### src/rtl/arbiter_pkg.sv
// arbiter_pkg: shared states, grant codes and round-robin helpers for the three-client arbiter
package arbiter_pkg;
  localparam int NUM_CLIENTS = 3;
  localparam logic [1:0] CODE_NONE = 2'b00;
  localparam logic [1:0] CODE_C0   = 2'b11;
  localparam logic [1:0] CODE_C1   = 2'b10;
  localparam logic [1:0] CODE_C2   = 2'b01;
  // Low two state bits carry the grant code so Q1/Q0 come straight off the state flops
  typedef enum logic [2:0] {
    IDLE = {1'b0, CODE_NONE},
    GNT0 = {1'b0, CODE_C0},
    GNT1 = {1'b0, CODE_C1},
    GNT2 = {1'b0, CODE_C2},
    TURN = {1'b1, CODE_NONE}
  } state_t;
  function automatic logic [1:0] rr_next(input logic [1:0] i);
    return (i == 2'd2) ? 2'd0 : i + 2'd1;
  endfunction
  function automatic state_t gnt_state(input logic [1:0] i);
    return (i == 2'd0) ? GNT0 : (i == 2'd1) ? GNT1 : GNT2;
  endfunction
endpackage

### src/rtl/rr_pick.sv
// rr_pick: combinational round-robin winner search starting after the last-grant pointer
module rr_pick
  import arbiter_pkg::*;
(
  input  logic [NUM_CLIENTS-1:0] req,
  input  logic [1:0]             ptr,
  output logic                   valid,
  output logic [1:0]             win
);
  logic [1:0] c1, c2, c3;
  always_comb begin
    c1 = rr_next(ptr);
    c2 = rr_next(c1);
    c3 = rr_next(c2);
    valid = |req;
    win = req[c1] ? c1 : req[c2] ? c2 : c3;
  end
endmodule

### src/rtl/arbiter_fsm.sv
// arbiter_fsm: three-client round-robin grant FSM with bounded hold and idle turnaround
module arbiter_fsm
  import arbiter_pkg::*;
#(
  parameter int MAX_HOLD = 8,
  parameter int GAP      = 1,
  parameter int CNT_W    = 8
) (
  input  logic                   clk,
  input  logic                   rst_n,
  input  logic [NUM_CLIENTS-1:0] req,
  output logic                   Q1,
  output logic                   Q0,
  output logic                   busy,
  output logic                   timeout
);
  state_t           state, state_nx;
  logic [1:0]       ptr, ptr_nx, cur, win;
  logic [CNT_W-1:0] hold_cnt, hold_nx, gap_cnt, gap_nx;
  logic             valid, arb, timeout_nx;

  rr_pick u_pick (
    .req  (req),
    .ptr  (ptr),
    .valid(valid),
    .win  (win)
  );

  always_comb begin
    cur = state == GNT0 ? 2'd0 : state == GNT1 ? 2'd1 : 2'd2;
    state_nx = state;
    ptr_nx = ptr;
    hold_nx = hold_cnt;
    gap_nx = gap_cnt;
    timeout_nx = 1'b0;
    arb = 1'b0;
    case (state)
      IDLE: arb = 1'b1;
      GNT0, GNT1, GNT2:
        if (req[cur] && hold_cnt < CNT_W'(MAX_HOLD)) hold_nx = hold_cnt + CNT_W'(1);
        else begin
          timeout_nx = req[cur];
          state_nx = TURN;
          gap_nx = CNT_W'(1);
          arb = GAP == 0;
        end
      TURN:
        if (gap_cnt >= CNT_W'(GAP)) arb = 1'b1;
        else gap_nx = gap_cnt + CNT_W'(1);
      default: state_nx = IDLE;
    endcase
    // Arbitration overrides the TURN entry when the gap is zero
    if (arb) begin
      state_nx = valid ? gnt_state(win) : IDLE;
      ptr_nx = valid ? win : ptr;
      hold_nx = valid ? CNT_W'(1) : hold_cnt;
      gap_nx = '0;
    end
  end

  always_ff @(posedge clk or negedge rst_n)
    if (!rst_n) begin
      state <= IDLE;
      ptr <= 2'd2;
      hold_cnt <= '0;
      gap_cnt <= '0;
      timeout <= 1'b0;
      busy <= 1'b0;
    end else begin
      state <= state_nx;
      ptr <= ptr_nx;
      hold_cnt <= hold_nx;
      gap_cnt <= gap_nx;
      timeout <= timeout_nx;
      busy <= state_nx inside {GNT0, GNT1, GNT2};
    end

  assign Q1 = state[1];
  assign Q0 = state[0];
endmodule

### config.mk
export PLATFORM = ihp-sg13g2
export DESIGN_NAME = arbiter_fsm
export DESIGN_NICKNAME = d
export VERILOG_FILES = /design/src/rtl/arbiter_pkg.sv /design/src/rtl/rr_pick.sv /design/src/rtl/arbiter_fsm.sv
export SDC_FILE = /design/constraint.sdc
export NUM_CORES = 1
export LEC_CHECK = 0
export ABC_AREA = 0
export BUFFER_PORTS_ARGS = -buffer_cell sg13g2_buf_2
export CAP_MARGIN = 25
export CORE_MARGIN = 20
export CORE_UTILIZATION = 35
export CTS_CLUSTER_DIAMETER = 50
export DETAILED_ROUTE_END_ITERATION = 8
export SLEW_MARGIN = 20
export SYNTH_ARGS = -nofsm -noshare
export SYNTH_HDL_FRONTEND = slang
export SYNTH_HIERARCHICAL = 1
export SYNTH_SLANG_ARGS = --single-unit
### constraint.sdc
create_clock -name clk -period 1.1 [get_ports clk]
set_clock_uncertainty 0.1 [all_clocks]
set_input_delay 0.165 -clock clk [delete_from_list [all_inputs] [get_ports clk]]
set_output_delay 0.165 -clock clk [all_outputs]
set_load 0.03 [all_outputs]
### ihp-sg13g2_excerpts/config.mk
# From ihp-sg13g2/config.mk (excerpt)
# A value set with ?= is a default, which the design's own settings replace.
export DONT_USE_CELLS += \
sg13g2_lgcp_1 \
sg13g2_sighold \
sg13g2_slgcp_1 \
sg13g2_dfrbp_2
export IO_PLACER_V ?= Metal2
export IO_PLACER_H ?= Metal3
export CORE_MARGIN ?= 17.5
export PLACE_DENSITY ?= 0.65
export MIN_ROUTING_LAYER    ?= Metal2
export MAX_ROUTING_LAYER    ?= Metal5
### ihp-sg13g2_excerpts/tech.lef
# From ihp-sg13g2/lef/sg13g2_tech.lef (excerpt)
LAYER Metal2
  TYPE ROUTING ;
  DIRECTION VERTICAL ;
  PITCH 0.48 ;
  WIDTH 0.20 ;
END Metal2
LAYER Metal3
  TYPE ROUTING ;
  DIRECTION HORIZONTAL ;
  PITCH 0.42 ;
  WIDTH 0.20 ;
END Metal3
LAYER Metal4
  TYPE ROUTING ;
  DIRECTION VERTICAL ;
  PITCH 0.48 ;
  WIDTH 0.20 ;
END Metal4
LAYER Metal5
  TYPE ROUTING ;
  DIRECTION HORIZONTAL ;
  PITCH 0.42 ;
  WIDTH 0.20 ;
END Metal5
# From ihp-sg13g2/lef/sg13g2_stdcell.lef (excerpt)
SITE CoreSite
  CLASS CORE ;
  SIZE 0.48 BY 3.78 ;
END CoreSite
### ihp-sg13g2_excerpts/setRC.tcl
# From ihp-sg13g2/setRC.tcl (excerpt)
# Resistance in kohm and capacitance in pF, per um of wire. Final timing uses extracted values instead.
set_layer_rc -layer Metal2 -resistance 2.53519E-03 -capacitance 1.69121E-04
set_layer_rc -layer Metal3 -resistance 1.54329E-03 -capacitance 1.82832E-04
set_layer_rc -layer Metal4 -resistance 6.31424E-04 -capacitance 1.66454E-04
set_layer_rc -layer Metal5 -resistance 6.84051E-04 -capacitance 8.57431E-05
set_wire_rc -signal -resistance 2.07259E-03 -capacitance 1.73072E-04
set_wire_rc -clock -resistance 2.48603E-03 -capacitance 1.44812E-04
### ihp-sg13g2_excerpts/cells.lib
/* Parts of the Liberty data used for synthesis and timing (excerpt, values as in the source). It
   holds, for a selection of cell families, the type with the most total area after synthesis (run
   1). It also covers part of the worst setup path after synthesis (run 1). Delay tables are given
   for some arcs of that path, cut to the rows and columns near its slews and loads. Of an arc's
   conditions, only those that set its delay on the path are kept. Further tables are examples, with
   their first few index points only. Other cells, attributes and tables are omitted. */
/* ihp-sg13g2/lib/sg13g2_stdcell_typ_1p20V_25C.lib */
library (sg13g2_stdcell_typ_1p20V_25C) {
  delay_model : table_lookup;
  capacitive_load_unit (1,pf);
  leakage_power_unit : "1pW";
  time_unit : "1ns";
  voltage_unit : "1V";
  nom_temperature : 25;
  nom_voltage : 1.2;
  operating_conditions (sg13g2_stdcell_typ_1p20V_25C) {
    process : 1;
    temperature : 25;
    voltage : 1.2;
  }
  power_lut_template (POWER_7x7ds1) {
    variable_1 : input_transition_time;
    variable_2 : total_output_net_capacitance;
  }
  lu_table_template (TIMING_DELAY_7x7ds1) {
    variable_1 : input_net_transition;
    variable_2 : total_output_net_capacitance;
  }
  power_lut_template (passive_POWER_7x1ds1) {
    variable_1 : input_transition_time;
  }
  cell (sg13g2_a221oi_1) {
    area : 14.5152;
    pin (Y) {
      direction : "output";
      function : "!((A1*A2)+(B1*B2)+C1)";
      timing () {
        related_pin : "B1";
        timing_sense : negative_unate;
        timing_type : combinational;
        when : "(A1 * !A2 * B2 * !C1)";
        cell_rise (TIMING_DELAY_7x7ds1) {
          index_1 ("0.0186, 0.0966, 0.174");
          index_2 ("0.001, 0.0234, 0.039");
          values ( \
            "0.0954356, 0.296232, 0.433787", \
            "0.122105, 0.32595, 0.464102", \
            "0.141586, 0.351917, 0.490416" \
          );
        }
      }
    }
    pin (A1) {
      direction : "input";
      capacitance : 0.00296655;
    }
    pin (A2) {
      direction : "input";
      capacitance : 0.00300247;
    }
    pin (B1) {
      direction : "input";
      capacitance : 0.00292453;
    }
    pin (B2) {
      direction : "input";
      capacitance : 0.00302059;
    }
    pin (C1) {
      direction : "input";
      capacitance : 0.0028559;
    }
  }
  cell (sg13g2_and2_1) {
    area : 9.072;
    cell_leakage_power : 137.61;
    pin (X) {
      direction : "output";
      function : "(A*B)";
    }
    pin (A) {
      direction : "input";
      capacitance : 0.00254256;
    }
    pin (B) {
      direction : "input";
      capacitance : 0.00253612;
    }
  }
  cell (sg13g2_dfrbpq_1) {
    area : 48.9888;
    cell_leakage_power : 510.516;
    pin (Q) {
      direction : "output";
      function : "IQ";
      timing () {
        related_pin : "CLK";
        timing_sense : non_unate;
        timing_type : rising_edge;
        cell_rise (TIMING_DELAY_7x7ds1) {
          index_1 ("0.0186, 0.0966");
          index_2 ("0.039, 0.0648");
          values ( \
            "0.264872, 0.336742", \
            "0.303134, 0.374646" \
          );
        }
      }
    }
    pin (CLK) {
      direction : "input";
      capacitance : 0.00276968;
      internal_power () {
        rise_power (passive_POWER_7x1ds1) {
          index_1 ("0.0186, 0.0966, 0.174");
          values ( \
            "0.0110468, 0.0106605, 0.0106869" \
          );
        }
      }
    }
    pin (D) {
      direction : "input";
      capacitance : 0.00141962;
    }
    pin (RESET_B) {
      direction : "input";
      capacitance : 0.00508666;
    }
    ff (IQ,IQN) {
      clear : "RESET_B'";
      clocked_on : "CLK";
      next_state : "D";
    }
  }
  cell (sg13g2_mux2_1) {
    area : 18.144;
    cell_leakage_power : 246.339;
    pin (X) {
      direction : "output";
      function : "(!S*A0)+(S*A1)";
      timing () {
        related_pin : "A0";
        timing_sense : positive_unate;
        timing_type : combinational;
        cell_fall (TIMING_DELAY_7x7ds1) {
          index_1 ("0.0186, 0.0966, 0.174");
          index_2 ("0.001, 0.0234, 0.039");
          values ( \
            "0.0971854, 0.171616, 0.209093", \
            "0.128783, 0.204304, 0.241968", \
            "0.152721, 0.23051, 0.268471" \
          );
        }
      }
      timing () {
        related_pin : "S";
        timing_sense : negative_unate;
        timing_type : combinational;
        when : "(A0 * !A1)";
        cell_fall (TIMING_DELAY_7x7ds1) {
          index_1 ("0.174, 0.3294");
          index_2 ("0.001, 0.0234, 0.039");
          values ( \
            "0.193266, 0.259153, 0.295551", \
            "0.223782, 0.289763, 0.326061" \
          );
        }
      }
      internal_power () {
        related_pin : "S";
        rise_power (POWER_7x7ds1) {
          index_1 ("0.0186, 0.0966, 0.174");
          index_2 ("0.001, 0.0234");
          values ( \
            "0.00907677, 0.00945737", \
            "0.00898543, 0.00934673", \
            "0.00895423, 0.00924473" \
          );
        }
      }
    }
    pin (A0) {
      direction : "input";
      capacitance : 0.00278055;
    }
    pin (A1) {
      direction : "input";
      capacitance : 0.00288461;
    }
    pin (S) {
      direction : "input";
      capacitance : 0.00505031;
    }
  }
  cell (sg13g2_nand3b_1) {
    area : 12.7008;
    pin (Y) {
      direction : "output";
      function : "!(!A_N*B*C)";
      timing () {
        related_pin : "A_N";
        timing_sense : positive_unate;
        timing_type : combinational;
        cell_rise (TIMING_DELAY_7x7ds1) {
          index_1 ("0.0186, 0.0966, 0.174, 0.3294");
          index_2 ("0.001, 0.0234");
          values ( \
            "0.0549079, 0.1195", \
            "0.088347, 0.153572", \
            "0.109583, 0.17525", \
            "0.139806, 0.207043" \
          );
        }
      }
    }
    pin (A_N) {
      direction : "input";
      capacitance : 0.00222256;
    }
    pin (B) {
      direction : "input";
      capacitance : 0.00297309;
    }
    pin (C) {
      direction : "input";
      capacitance : 0.00298984;
    }
  }
  cell (sg13g2_o21ai_1) {
    area : 9.072;
    cell_leakage_power : 126.64;
    pin (Y) {
      direction : "output";
      function : "!((A1+A2)*B1)";
    }
    pin (A1) {
      direction : "input";
      capacitance : 0.00337155;
    }
    pin (A2) {
      direction : "input";
      capacitance : 0.0033406;
    }
    pin (B1) {
      direction : "input";
      capacitance : 0.00320963;
    }
  }
}
Word-level counts from Yosys, hierarchy flattened --
Cells that the tools add are included.
Cells by class: multiplexer cells 31, eq/ne operators 14, $add $sub $neg 5, reduce and logical (&&, ||, !) cells 13, magnitude comparators 5
Operator list (count):
- $mux 8 | 7
- $mux 2 | 10
- $add 8x1->8 const B | 2
- $pmux 8 s2 | 1
- $eq 3x2->1 const B | 4
- $lt 2x3->1 const B | 3
- $ge 8x1->1 const B | 1
- $lt 8x4->1 const B | 1
- $add 2x1->2 const B | 3
- $bmux 1 s2 | 3
- $eq 2x2->1 const B | 3
- $eq 3x1->1 const B | 2
- $mux 1 | 6
- $mux 3 | 2
- $ne 3x3->1 const B | 2
- $pmux 3 s2 | 1
- $reduce_and 3->1 | 2
- $reduce_bool 3->1 | 2
- $reduce_or 3->1 | 2
- $reduce_bool 2->1 | 2
- $eq 3x3->1 const B | 1
- $logic_not 3->1 | 1
- $eq 2x1->1 const B | 1
- $logic_not 2->1 | 1
- 5 further kinds | 5
Storage, ports and cells: output and inout bits 4, bits of input ports 5, flip-flop bits (word level) 23

Depth between registers and ports, before layout --
Gate-level depths: netlist (run 1).
word-level depth 15, depth in mapped cells 6

Cells and area by module --
Netlist (run 1), hierarchy kept.
Modules (own cells, without submodules):
- arbiter_fsm | times used 1, area an instance 1340.8 µm², cells an instance 73, sequential area each 783.8 µm²
- rr_pick | times used 1, area an instance 110.7 µm², cells an instance 10, sequential area each 0.0 µm²

Worst setup path after synthesis (run 1) --
OpenSTA, ideal clock, no wires.
kind register -> register, start register state[0] in the netlist's numbering, end register hold_cnt[2], slack 5 ps, clock period less this slack 1095 ps, buffers on the path 0, data required time 879 ps, stages on the path, launching flop included 5, arrival 874 ps, cell sequence dfrbpq_1 > mux2_1 > mux2_1 > a221oi_1 > nand3b_1
On the way: longest elaborated chain between the ends 8, elaborated cells on any way between the ends 17, those cells by class 5 x eq/ne; 6 x mux; 6 x reduce/logical
Ends and longest elaborated chain:
- start: declaration | RTL line arbiter_fsm.sv:17 | state_t state, state_nx;
- start signal: assignment | RTL line arbiter_fsm.sv:70 | state <= state_nx;
- $eq 3x2->1 | RTL line arbiter_fsm.sv:30, arbiter_fsm.sv:37
- $mux 2 (2 in a row) | RTL line arbiter_fsm.sv:30 | cur = state == GNT0 ? 2'd0 : state == GNT1 ? 2'd1 : 2'd2;
- $bmux 1 s2 | RTL line arbiter_fsm.sv:40 | if (req[cur] && hold_cnt < CNT_W'(MAX_HOLD)) hold_nx = hold_cnt + CNT_W'(1);
- $mux 1 (implied by the code) | RTL line arbiter_fsm.sv:40
- $logic_and 1x1->1 | RTL line arbiter_fsm.sv:40
- $reduce_bool 2->1 (no source line)
- $reduce_and 3->1 (no source line)
- end signal: assignment | RTL line arbiter_fsm.sv:72 | hold_cnt <= hold_nx;
- end: declaration | RTL line arbiter_fsm.sv:19 | logic [CNT_W-1:0] hold_cnt, hold_nx, gap_cnt, gap_nx;
Several ways; a longest one is shown, not always the timed one. The select of a mux whose other input is x is not followed. A chain may end at the register's enable or synchronous reset.

Final worst setup path (run 1) --
start register hold_cnt[7], end register hold_cnt[1]
On the way: longest elaborated chain between the ends 4
Ends and longest elaborated chain (RTL line):
- $lt 8x4->1 | arbiter_fsm.sv:40
- $logic_and 1x1->1 | arbiter_fsm.sv:40
- $reduce_bool 2->1 (no source line)
- $reduce_and 3->1 (no source line)
No other way between the ends.

Use of the excerpt's cells after synthesis (run 1) --
Cells by type:
- dfrbpq_1 | count 16, area of all instances 783.8 µm²
- mux2_1 | count 4, area of all instances 72.6 µm²
- and2_1 | count 7, area of all instances 63.5 µm²
- o21ai_1 | count 7, area of all instances 63.5 µm²
- nand3b_1 | count 3, area of all instances 38.1 µm²
- a221oi_1 | count 1, area of all instances 14.5 µm²
- other types (19) | count 45, area of all instances 415.5 µm²
- total | count 83, area of all instances 1451.5 µm²

Slew, load and delay along the worst setup path after synthesis (run 1) --
OpenSTA, ideal clock, no wires.
Start of the path: kind register -> register, clock arrival at the launching flip-flop 0.0000 ns
Arc by arc:
- dfrbpq_1 | arc CLK -> Q, transitions rise -> rise, input slew 0.0000 ns, fanout 6, output load 0.0468 pF, arc delay 0.2776 ns
- mux2_1 | arc S -> X, transitions rise -> fall, input slew 0.1970 ns, fanout 3, output load 0.0078 pF, arc delay 0.2179 ns
- mux2_1 | arc A0 -> X, transitions fall -> fall, input slew 0.0484 ns, fanout 5, output load 0.0168 pF, arc delay 0.1619 ns
- a221oi_1 | arc B1 -> Y, transitions fall -> rise, input slew 0.0740 ns, fanout 1, output load 0.0022 pF, arc delay 0.1257 ns
- nand3b_1 | arc A_N -> Y, transitions rise -> rise, input slew 0.0996 ns, fanout 1, output load 0.0014 pF, arc delay 0.0904 ns
At the end point: arrival 0.8735 ns, data required time 0.8787 ns, slack 0.0052 ns

==> results of run 1 <==
-- worst reg2reg max path: cells and delay by family (launching register included) --
kind                   cells  stage delay, ns
buffers and inverters      1            0.13
AND/OR/NAND/NOR            3            0.51
flip-flops                 1            0.18
AO/OA/AOI/OAI              1            0.05
-- layer usage --
| metal | global-route usage | up-vias |
|---|---|---|
| Metal1 | - | 348 |
| Metal5 | 0 | - |
| Metal2 | 0.0837 | 308 |
| Metal3 | 0.0566 | 21 |
| Metal4 | 0 | 3 |
-- cell families (layout without fill, tap and decap cells) --
logic type / Yosys count / in the layout / share of synthesized area
compound gates: 17 / 17 / 0.116
buf+inv: 6 / 29 / 0.0250
flops: 16 / 16 / 0.540
simple gates: 40 / 40 / 0.269
mux: 4 / 4 / 0.0500
-- cell type report --
class,count,area share
inverters,5,0.0176
clock buffers,5,0.0274
repair buffers,19,0.0944
multi-input cells,61,0.385
flip-flops and latches,16,0.475
-- registers in the layout, summed over array words and instances (netlist names) --
signal	count
busy	1
timeout	1
ptr	2
state	3
gap_cnt	1
hold_cnt	8
-- power groups by stage --
stage / Sequential, mW / Clock, mW / Combinational [mW]
4_1_cts: 1.14 / 0.213 / 0.712
3_5_place_dp: 1.15 / 0 / 0.704
5_1_grt: 1.16 / 0.237 / 0.856
6_report: 1.15 / 0.204 / 0.754
2_1_floorplan: 1.19 / 0 / 0.477
3_3_place_gp: 1.14 / 0 / 0.701
-- cell usage in the layout (no fill, tap or decap), types with 2 or more instances in the layout --
cell	count
nand3b_1	3
nand2b_1	6
nor2_1	2
inv_1	4
and2_1	7
mux2_1	3
a21oi_1	6
buf_2	15
a21o_1	2
buf_1	9
nand3_1	4
nand2_1	7
o21ai_1	7
dfrbpq_1	15
-- final timing paths --
check	slack (ns)	endpoint	depth (start not counted)	from
setup / recovery	0.03	hold_cnt[1]	5	hold_cnt[7]
hold / removal	0.17	hold_cnt[5]	1	hold_cnt[5]
setup reg to reg	0.03	hold_cnt[1]	5	hold_cnt[7]
hold reg to reg	0.17	hold_cnt[5]	1	hold_cnt[5]
max in group asynchronous	0.57	gap_cnt[0]	2	rst_n
min in group asynchronous	0.29	state[0]	2	rst_n
-- per-stage QoR --
step                hold slack [ns]  worst slack [ns]  total power, mW
global route                  0.191           -0.0258             2.26
detailed placement            0.164            0.0484             1.85
CTS                           0.178            0.0389             2.06
finish                        0.173            0.0258             2.10
global placement              0.166            0.0516             1.84
floorplan                     0.152           0.00516             1.66
-- what timing repair did --
| item | in CTS | in global routing |
|---|---|---|
| setup buffers | 0 | 5 |
| endpoints found under the setup margin | 0 | 3 |
| gates resized for setup | 0 | 5 |
==> results.toml, run 1 <==
[clocking]
clkSlewWorstSetupHoldPaths_ns = 0.05
cts_tree = "built"
clock_latency_ns = 0.18
root_buffer = "buf_2"
cts_htree_levels = 2
cts_max_path_buffers = 2
holdBufCountCts = 0
cts.sinks = 16
cts-buffers-inserted = 5

[route]
vias = 680
wl_per_cell_microns = 21.6
dr_wl_metal3_microns = 980
drtIter0Drc = 44
top_layer = "Metal5"
metal2_length_mm = 1.20
vias_per_cell = 6.42
drc = 0
firstDrtPassIters = 4
postRouteWirelength_mm = 2.29
wl_metal4_microns = 96
ant_nets = 0

[timing]
finalSetupViolCount = 0
timing.final.crit_share = 0.977
drv_fanout = 0
worstMarginPinSlew_ns = 0.221
hold_violations = 0
min_period_ns = 1.07
slew-limit-headroom = 0.912
setup_tns_ns = 0
max_freq_ghz = 0.931
final_max_slew_viol_count = 0
rsz0062_at_grt = "yes"

[power_and_ir_drop]
power_density_nw_per_um2 = 1270
seqPwrFrac = 0.545
p_switching_mw = 0.612
vdd_drop_max_mv = 11.0
power_frac_comb = 0.358
switching_share = 0.291
leakage_nw = 146
clockPowerShare = 0.097
internal_power_mw = 1.49

[finish]
fin_nets = 113
drive_gt1_frac = 0.208
antennaDiodeCount = 0
design_area_sq_um = 1650
synthToLayoutAreaGrowth_pct = 13.9
final_cells = 106
fin_util = 0.428
multiInputGateArea_sq_um = 637
fillerInstances = 231
seq_area_sq_um = 786

[synth]
synth_seq_cells = 16
syn_inst = 83
syn_nets = 88
yosys_warnings = 4
syn_avg_cell_area_sq_um = 17.5
yosys-top-cells-area = "dfrbpq_1 (54%), mux2_1 (5.0%), and2_1 (4.4%)"
ys_types = 25
synth_area_sq_um = 1450
ys_top_cells_by_count = "dfrbpq_1 (16), and2_1 (7), nand2_1 (7), o21ai_1 (7)"
yosysMostFrequentCell = "dfrbpq_1"
synth_largest_area_cell = "dfrbpq_1"
synth_top_area_frac = 0.540
yosysSeqAreaShare = 0.540
synthFlopType = "dfrbpq_1"

[critical_path]
critPathLaunchType = "register"
path_max_fanout = 4
crit_type = "reg2reg"
cp.arrival_ns = 1.04
required_ns = 1.06
crit_chain = "or4_1 > nor3_2 > buf_2 > and2_1 > o21ai_1"
path_buf_inv = 1
crit_slowest_cell = "or4_1"
cpPeakStageDelay_ns = 0.25
cp-end-kind = "register"
cpLargestDelayFamily = "simple AND/OR/NAND/NOR gates"

[floorplanning]
die_area_sq_um = 10900
io_pins = 9
core_area_sq_um = 3860
num_tap_cells = 0
start_util = 0.376
die_w_microns = 104
num_rows = 16
die_y_microns = 104

[placement]
dp_hpwl_mm = 1.70
placed_area_sq_um = 1560
place_inst = 96
place_congestion = 0.453
io_buffers = 8

[global_routing]
track_usage = 0.0342
grt_max_degree = 9
grt_pass1_vias = 696
antenna_found_initial = 0
grt_overflow = 0
grt_pass1_wl_mm = 3.95

[status]
status = "finished, final reports clean"

[hold_path]
holdCritPathClass = "reg2reg"

[run]
maxCapViolCount = 0
Power figures use the tool's default switching activity.
==> run 2, diff against run 1 <==
--- a/config.mk
+++ b/config.mk
@@ -12,6 +12,7 @@
 export CORE_UTILIZATION = 35
 export CTS_CLUSTER_DIAMETER = 50
 export DETAILED_ROUTE_END_ITERATION = 8
+export MAX_ROUTING_LAYER = Metal4
 export SLEW_MARGIN = 20
 export SYNTH_ARGS = -nofsm -noshare
 export SYNTH_HDL_FRONTEND = slang
==> results.toml, run 2 (synthesis results as in run 1) <==
[status]
status = "finished, final reports clean"

[floorplanning]
io_pins = 9
num_tap_cells = 0
start_util = 0.376
num_rows = 16
die_area_sq_um = 10900
die_w_microns = 104
core_area_sq_um = 3860
die_y_microns = 104

[placement]
place_inst = 96
pre_cts_slack_ns = 0.0484
placed_area_sq_um = 1560
place_congestion = 0.553
io_buffers = 8
dp_hpwl_mm = 1.70

[timing]
slew-limit-headroom = 0.911
setup_ws_ns = 0.0294
drv_fanout = 0
finalSetupViolCount = 0
final_max_slew_viol_count = 0
timing.final.crit_share = 0.973
max_freq_ghz = 0.934
rsz0062_at_grt = "yes"
min_period_ns = 1.07
hold_violations = 0
worstMarginPinSlew_ns = 0.223

[finish]
multiInputGateArea_sq_um = 633
synthToLayoutAreaGrowth_pct = 13.5
fin_nets = 113
seq_area_sq_um = 786
drive_gt1_frac = 0.189
top_register = "hold_cnt"
top_regs = "hold_cnt: 8 flops, state: 3 flops, ptr: 2 flops"
layout_common_cells = "dfrbpq_1 (15), buf_2 (15), buf_1 (9)"
final_cells = 106
fin_util = 0.427
design_area_sq_um = 1650
largest_register_ffs = 8
fillerInstances = 234
antennaDiodeCount = 0

[critical_path]
crit_slowest_cell = "or4_1"
cp-end-kind = "register"
cp.arrival_ns = 1.04
critPathLaunchType = "register"
cp.depth = 5
required_ns = 1.07
reg2reg_to = "hold_cnt[1]"
crit_chain = "or4_1 > nor3_2 > buf_2 > and2_1 > o21ai_1"
cpLargestDelayFamily = "simple AND/OR/NAND/NOR gates"
path_max_fanout = 4
rrSetupSlack_ns = 0.03
crit_type = "reg2reg"
cpPeakStageDelay_ns = 0.24
rr_startpoint = "hold_cnt[7]"
path_buf_inv = 1
reg2regPathDepth = 5

[power_and_ir_drop]
seqPwrFrac = 0.544
switching_share = 0.290
vdd_drop_max_mv = 10.9
power_density_nw_per_um2 = 1270
internal_power_mw = 1.49
power_frac_comb = 0.358
leakage_nw = 146
clockPowerShare = 0.098
p_switching_mw = 0.608

[route]
drtIter0Drc = 63
metal2_length_mm = 1.19
wl_per_cell_microns = 21.6
dr_wl_metal3_microns = 993
vias = 691
drc = 0
wl_metal4_microns = 103
vias_per_cell = 6.52
postRouteWirelength_mm = 2.29
firstDrtPassIters = 4
ant_nets = 0

[global_routing]
grt_pass1_vias = 704
antenna_found_initial = 0
grt_max_degree = 9
grt_pass1_wl_mm = 3.95
grt_overflow = 0
track_usage = 0.0478

[clocking]
clock_latency_ns = 0.18
root_buffer = "buf_2"
clkSlewWorstSetupHoldPaths_ns = 0.05
cts_htree_levels = 2
cts.sinks = 16
cts_tree = "built"
cts-buffers-inserted = 5
holdBufCountCts = 0
cts_max_path_buffers = 2

[hold_path]
holdCritPathClass = "reg2reg"
min-delay-start = "hold_cnt[5]"
min_path_cells = 1
holdPathEnd = "hold_cnt[5]"

[run]
maxCapViolCount = 0
run 2: cell count changes in the layout (fill, tap and decap cells not counted):
cell,delta
inv_2,-1
nor2_1,+1
nor2_2,-1
inv_1,+1
run 2: how the worst max path moves through the flow:
| stage | from | end | slack (ns) |
|---|---|---|---|
| after CTS | hold_cnt[3] | hold_cnt[0] | 0.04 |
| final | hold_cnt[7] | hold_cnt[1] | 0.03 |
| after detailed placement | req[2] | hold_cnt[0] | 0.05 |
| after floorplan | state[0] | hold_cnt[2] | 0.005 |
| after global placement | req[0] | hold_cnt[2] | 0.05 |
| after global routing | hold_cnt[7] | hold_cnt[1] | -0.03 |
run 2: cell type report:
| type | instances | area share |
|---|---|---|
| clock buffers | 5 | 0.0275 |
| multi-input cells | 61 | 0.384 |
| inverters | 5 | 0.0165 |
| repair buffers | 19 | 0.0947 |
| flip-flops and latches | 16 | 0.477 |
run 2: power by group through the flow:
stage	Combinational, mW	Sequential, mW	Clock (mW)
global placement	0.701	1.14	0
CTS	0.712	1.14	0.213
global route	0.852	1.16	0.237
floorplan	0.477	1.19	0
detailed placement	0.704	1.15	0
finish	0.750	1.14	0.206
run 2: through the flow:
| step | hold slack [ns] | TNS, ns | power (mW) |
|---|---|---|---|
| 6_report | 0.173 | 0 | 2.10 |
| 5_1_grt | 0.191 | -0.0822 | 2.25 |
| 4_1_cts | 0.178 | 0 | 2.06 |
| 3_5_place_dp | 0.164 | 0 | 1.85 |
| 3_3_place_gp | 0.166 | 0 | 1.84 |
| 2_1_floorplan | 0.152 | 0 | 1.66 |
run 2: metal layers:
layer / up-vias / track usage / part of all wire
Metal1: 348 / - / -
Metal2: 319 / 0.0842 / 0.52
Metal3: 24 / 0.0563 / 0.43
Metal4: 0 / 0 / 0.045
Metal5: - / - / 0
run 2: repair_timing:
| item | 4_1_cts | 5_1_grt |
|---|---|---|
| resized for setup | 0 | 3 |
| setup endpoints to repair | 0 | 3 |
| setup buffers | 0 | 5 |
run 2: worst reg2reg max path: cells and delay by family, from the launching register on:
family | cells | stage delay, ns
AOI/OAI and AO/OA | 1 | 0.05
buffers and inverters | 1 | 0.13
and+or+nand+nor | 3 | 0.50
DFF | 1 | 0.18
==> run 3, diff against run 2 <==
--- a/config.mk
+++ b/config.mk
@@ -8,11 +8,14 @@
 export ABC_AREA = 0
 export BUFFER_PORTS_ARGS = -buffer_cell sg13g2_buf_2
 export CAP_MARGIN = 25
+export CELL_PAD_IN_SITES_DETAIL_PLACEMENT = 0
+export CELL_PAD_IN_SITES_GLOBAL_PLACEMENT = 1
 export CORE_MARGIN = 20
 export CORE_UTILIZATION = 35
 export CTS_CLUSTER_DIAMETER = 50
 export DETAILED_ROUTE_END_ITERATION = 8
 export MAX_ROUTING_LAYER = Metal4
+export PLACE_DENSITY_LB_ADDON = 0.1
 export SLEW_MARGIN = 20
 export SYNTH_ARGS = -nofsm -noshare
 export SYNTH_HDL_FRONTEND = slang
==> results.toml, run 3 (synthesis results as in run 1) <==
[status]
status = "finished, final reports clean"

[finish]
drive_gt1_frac = 0.185
final_common_cell = "dfrbpq_1"
layout_common_cells = "dfrbpq_1 (16), buf_2 (15), buf_1 (11)"
synthToLayoutAreaGrowth_pct = 14.6
final_cells = 108
largest_register_ffs = 8
top_regs = "hold_cnt: 8 flops, state: 3 flops, ptr: 2 flops"
top_register = "hold_cnt"
fin_nets = 115
antennaDiodeCount = 0

[power_and_ir_drop]
leakage_nw = 143
seqPwrFrac = 0.543
clockPowerShare = 0.101
switching_share = 0.291
internal_power_mw = 1.49
p_switching_mw = 0.612
power_mw = 2.10
power_frac_comb = 0.356
vdd_drop_max_mv = 13.5
power_density_nw_per_um2 = 1260

[clocking]
clock_latency_ns = 0.18
cts_htree_levels = 2
cts.sinks = 16
cts-buffers-inserted = 5
clkSlewWorstSetupHoldPaths_ns = 0.05
cts_max_path_buffers = 2
holdBufCountCts = 0
root_buffer = "buf_2"
cts_tree = "built"

[timing]
min_period_ns = 1.05
worstMarginPinSlew_ns = 0.168
max_freq_ghz = 0.951
slew-limit-headroom = 0.933
setup_ws_ns = 0.0481
rsz0062_at_grt = "no"
drv_fanout = 0
final_max_slew_viol_count = 0
finalSetupViolCount = 0
timing.hold.ws_ns = 0.0951
hold_violations = 0
setup_tns_ns = 0
timing.final.crit_share = 0.956

[route]
drtIter0Drc = 42
firstDrtPassIters = 4
drc = 0
ant_nets = 0
vias_per_cell = 6.12
vias = 661
postRouteWirelength_mm = 2.33
wl_per_cell_microns = 21.6

[critical_path]
path_max_fanout = 5
cpPeakStageDelay_ns = 0.24
critPathLaunchType = "register"
cp.arrival_ns = 1.02
crit_slowest_cell = "or4_1"
required_ns = 1.07
crit_chain = "or4_1 > nor3_2 > nand2_2 > mux2_1"
path_buf_inv = 0
cpLargestDelayFamily = "simple AND/OR/NAND/NOR gates"
crit_type = "reg2reg"
cp-end-kind = "register"

[global_routing]
grt_overflow = 0
grt_pass1_wl_mm = 3.96
grt_pass1_vias = 649
antenna_found_initial = 0
grt_max_degree = 9
track_usage = 0.0488

[floorplanning]
die_area_sq_um = 10900
die_y_microns = 104
io_pins = 9
num_tap_cells = 0
die_w_microns = 104
num_rows = 16
core_area_sq_um = 3860
start_util = 0.376

[placement]
pre_cts_slack_ns = 0.0492
dp_hpwl_mm = 1.70
io_buffers = 8
place_inst = 99
place_congestion = 0.553

[hold_path]
holdCritPathClass = "in2async"

[run]
maxCapViolCount = 0
[run 3: cell count changes in the layout (fill, tap and decap cells not counted), sizes merged]
cell  previous run  this run
buf             24        26
[run 3: path summary, 6_finish.rpt]
check	start	endpoint	slack (ns)	cells past startpoint
setup / recovery	hold_cnt[7]	hold_cnt[0]	0.05	4
hold / removal	rst_n	ptr[1]	0.1	1
setup reg to reg	hold_cnt[7]	hold_cnt[0]	0.05	4
hold reg to reg	hold_cnt[6]	hold_cnt[6]	0.17	1
max in group asynchronous	rst_n	hold_cnt[3]	0.60	2
min in group clk	hold_cnt[6]	hold_cnt[6]	0.17	1
[run 3: repair_timing]
item,4_1_cts,5_1_grt
setup buffers,0,4
resized for setup,0,2
endpoints found under the setup margin,0,6
[run 3: final cells by class]
class	count	area (sq um)
Inverter	5	27.2
Multi-Input combinational cell	61	637
Fill cell	247	2200
Clock buffer	5	45.4
Sequential cell	16	784
Timing Repair Buffer	21	171
[run 3: layer usage]
| metal | routed length (microns) | GRT usage |
|---|---|---|
| Metal5 | 0 | - |
| Metal2 | 1300 | 0.0951 |
| Metal4 | 34 | 0 |
| Metal3 | 994 | 0.0506 |
[run 3: through the flow]
stage,utilization,cell area [sq um]
final,0.431,1660
after global routing,0.431,1660
after floorplan,-,1450
after detailed placement,0.410,1580
after global placement,0.410,1580
after CTS,0.422,1630
[run 3: power by group through the flow]
| stage | Clock, mW | Sequential (mW) | Combinational (mW) |
|---|---|---|---|
| final | 0.212 | 1.14 | 0.747 |
| after global routing | 0.247 | 1.16 | 0.845 |
| after CTS | 0.224 | 1.14 | 0.732 |
| after floorplan | 0 | 1.19 | 0.477 |
| after global placement | 0 | 1.16 | 0.727 |
| after detailed placement | 0 | 1.15 | 0.725 |
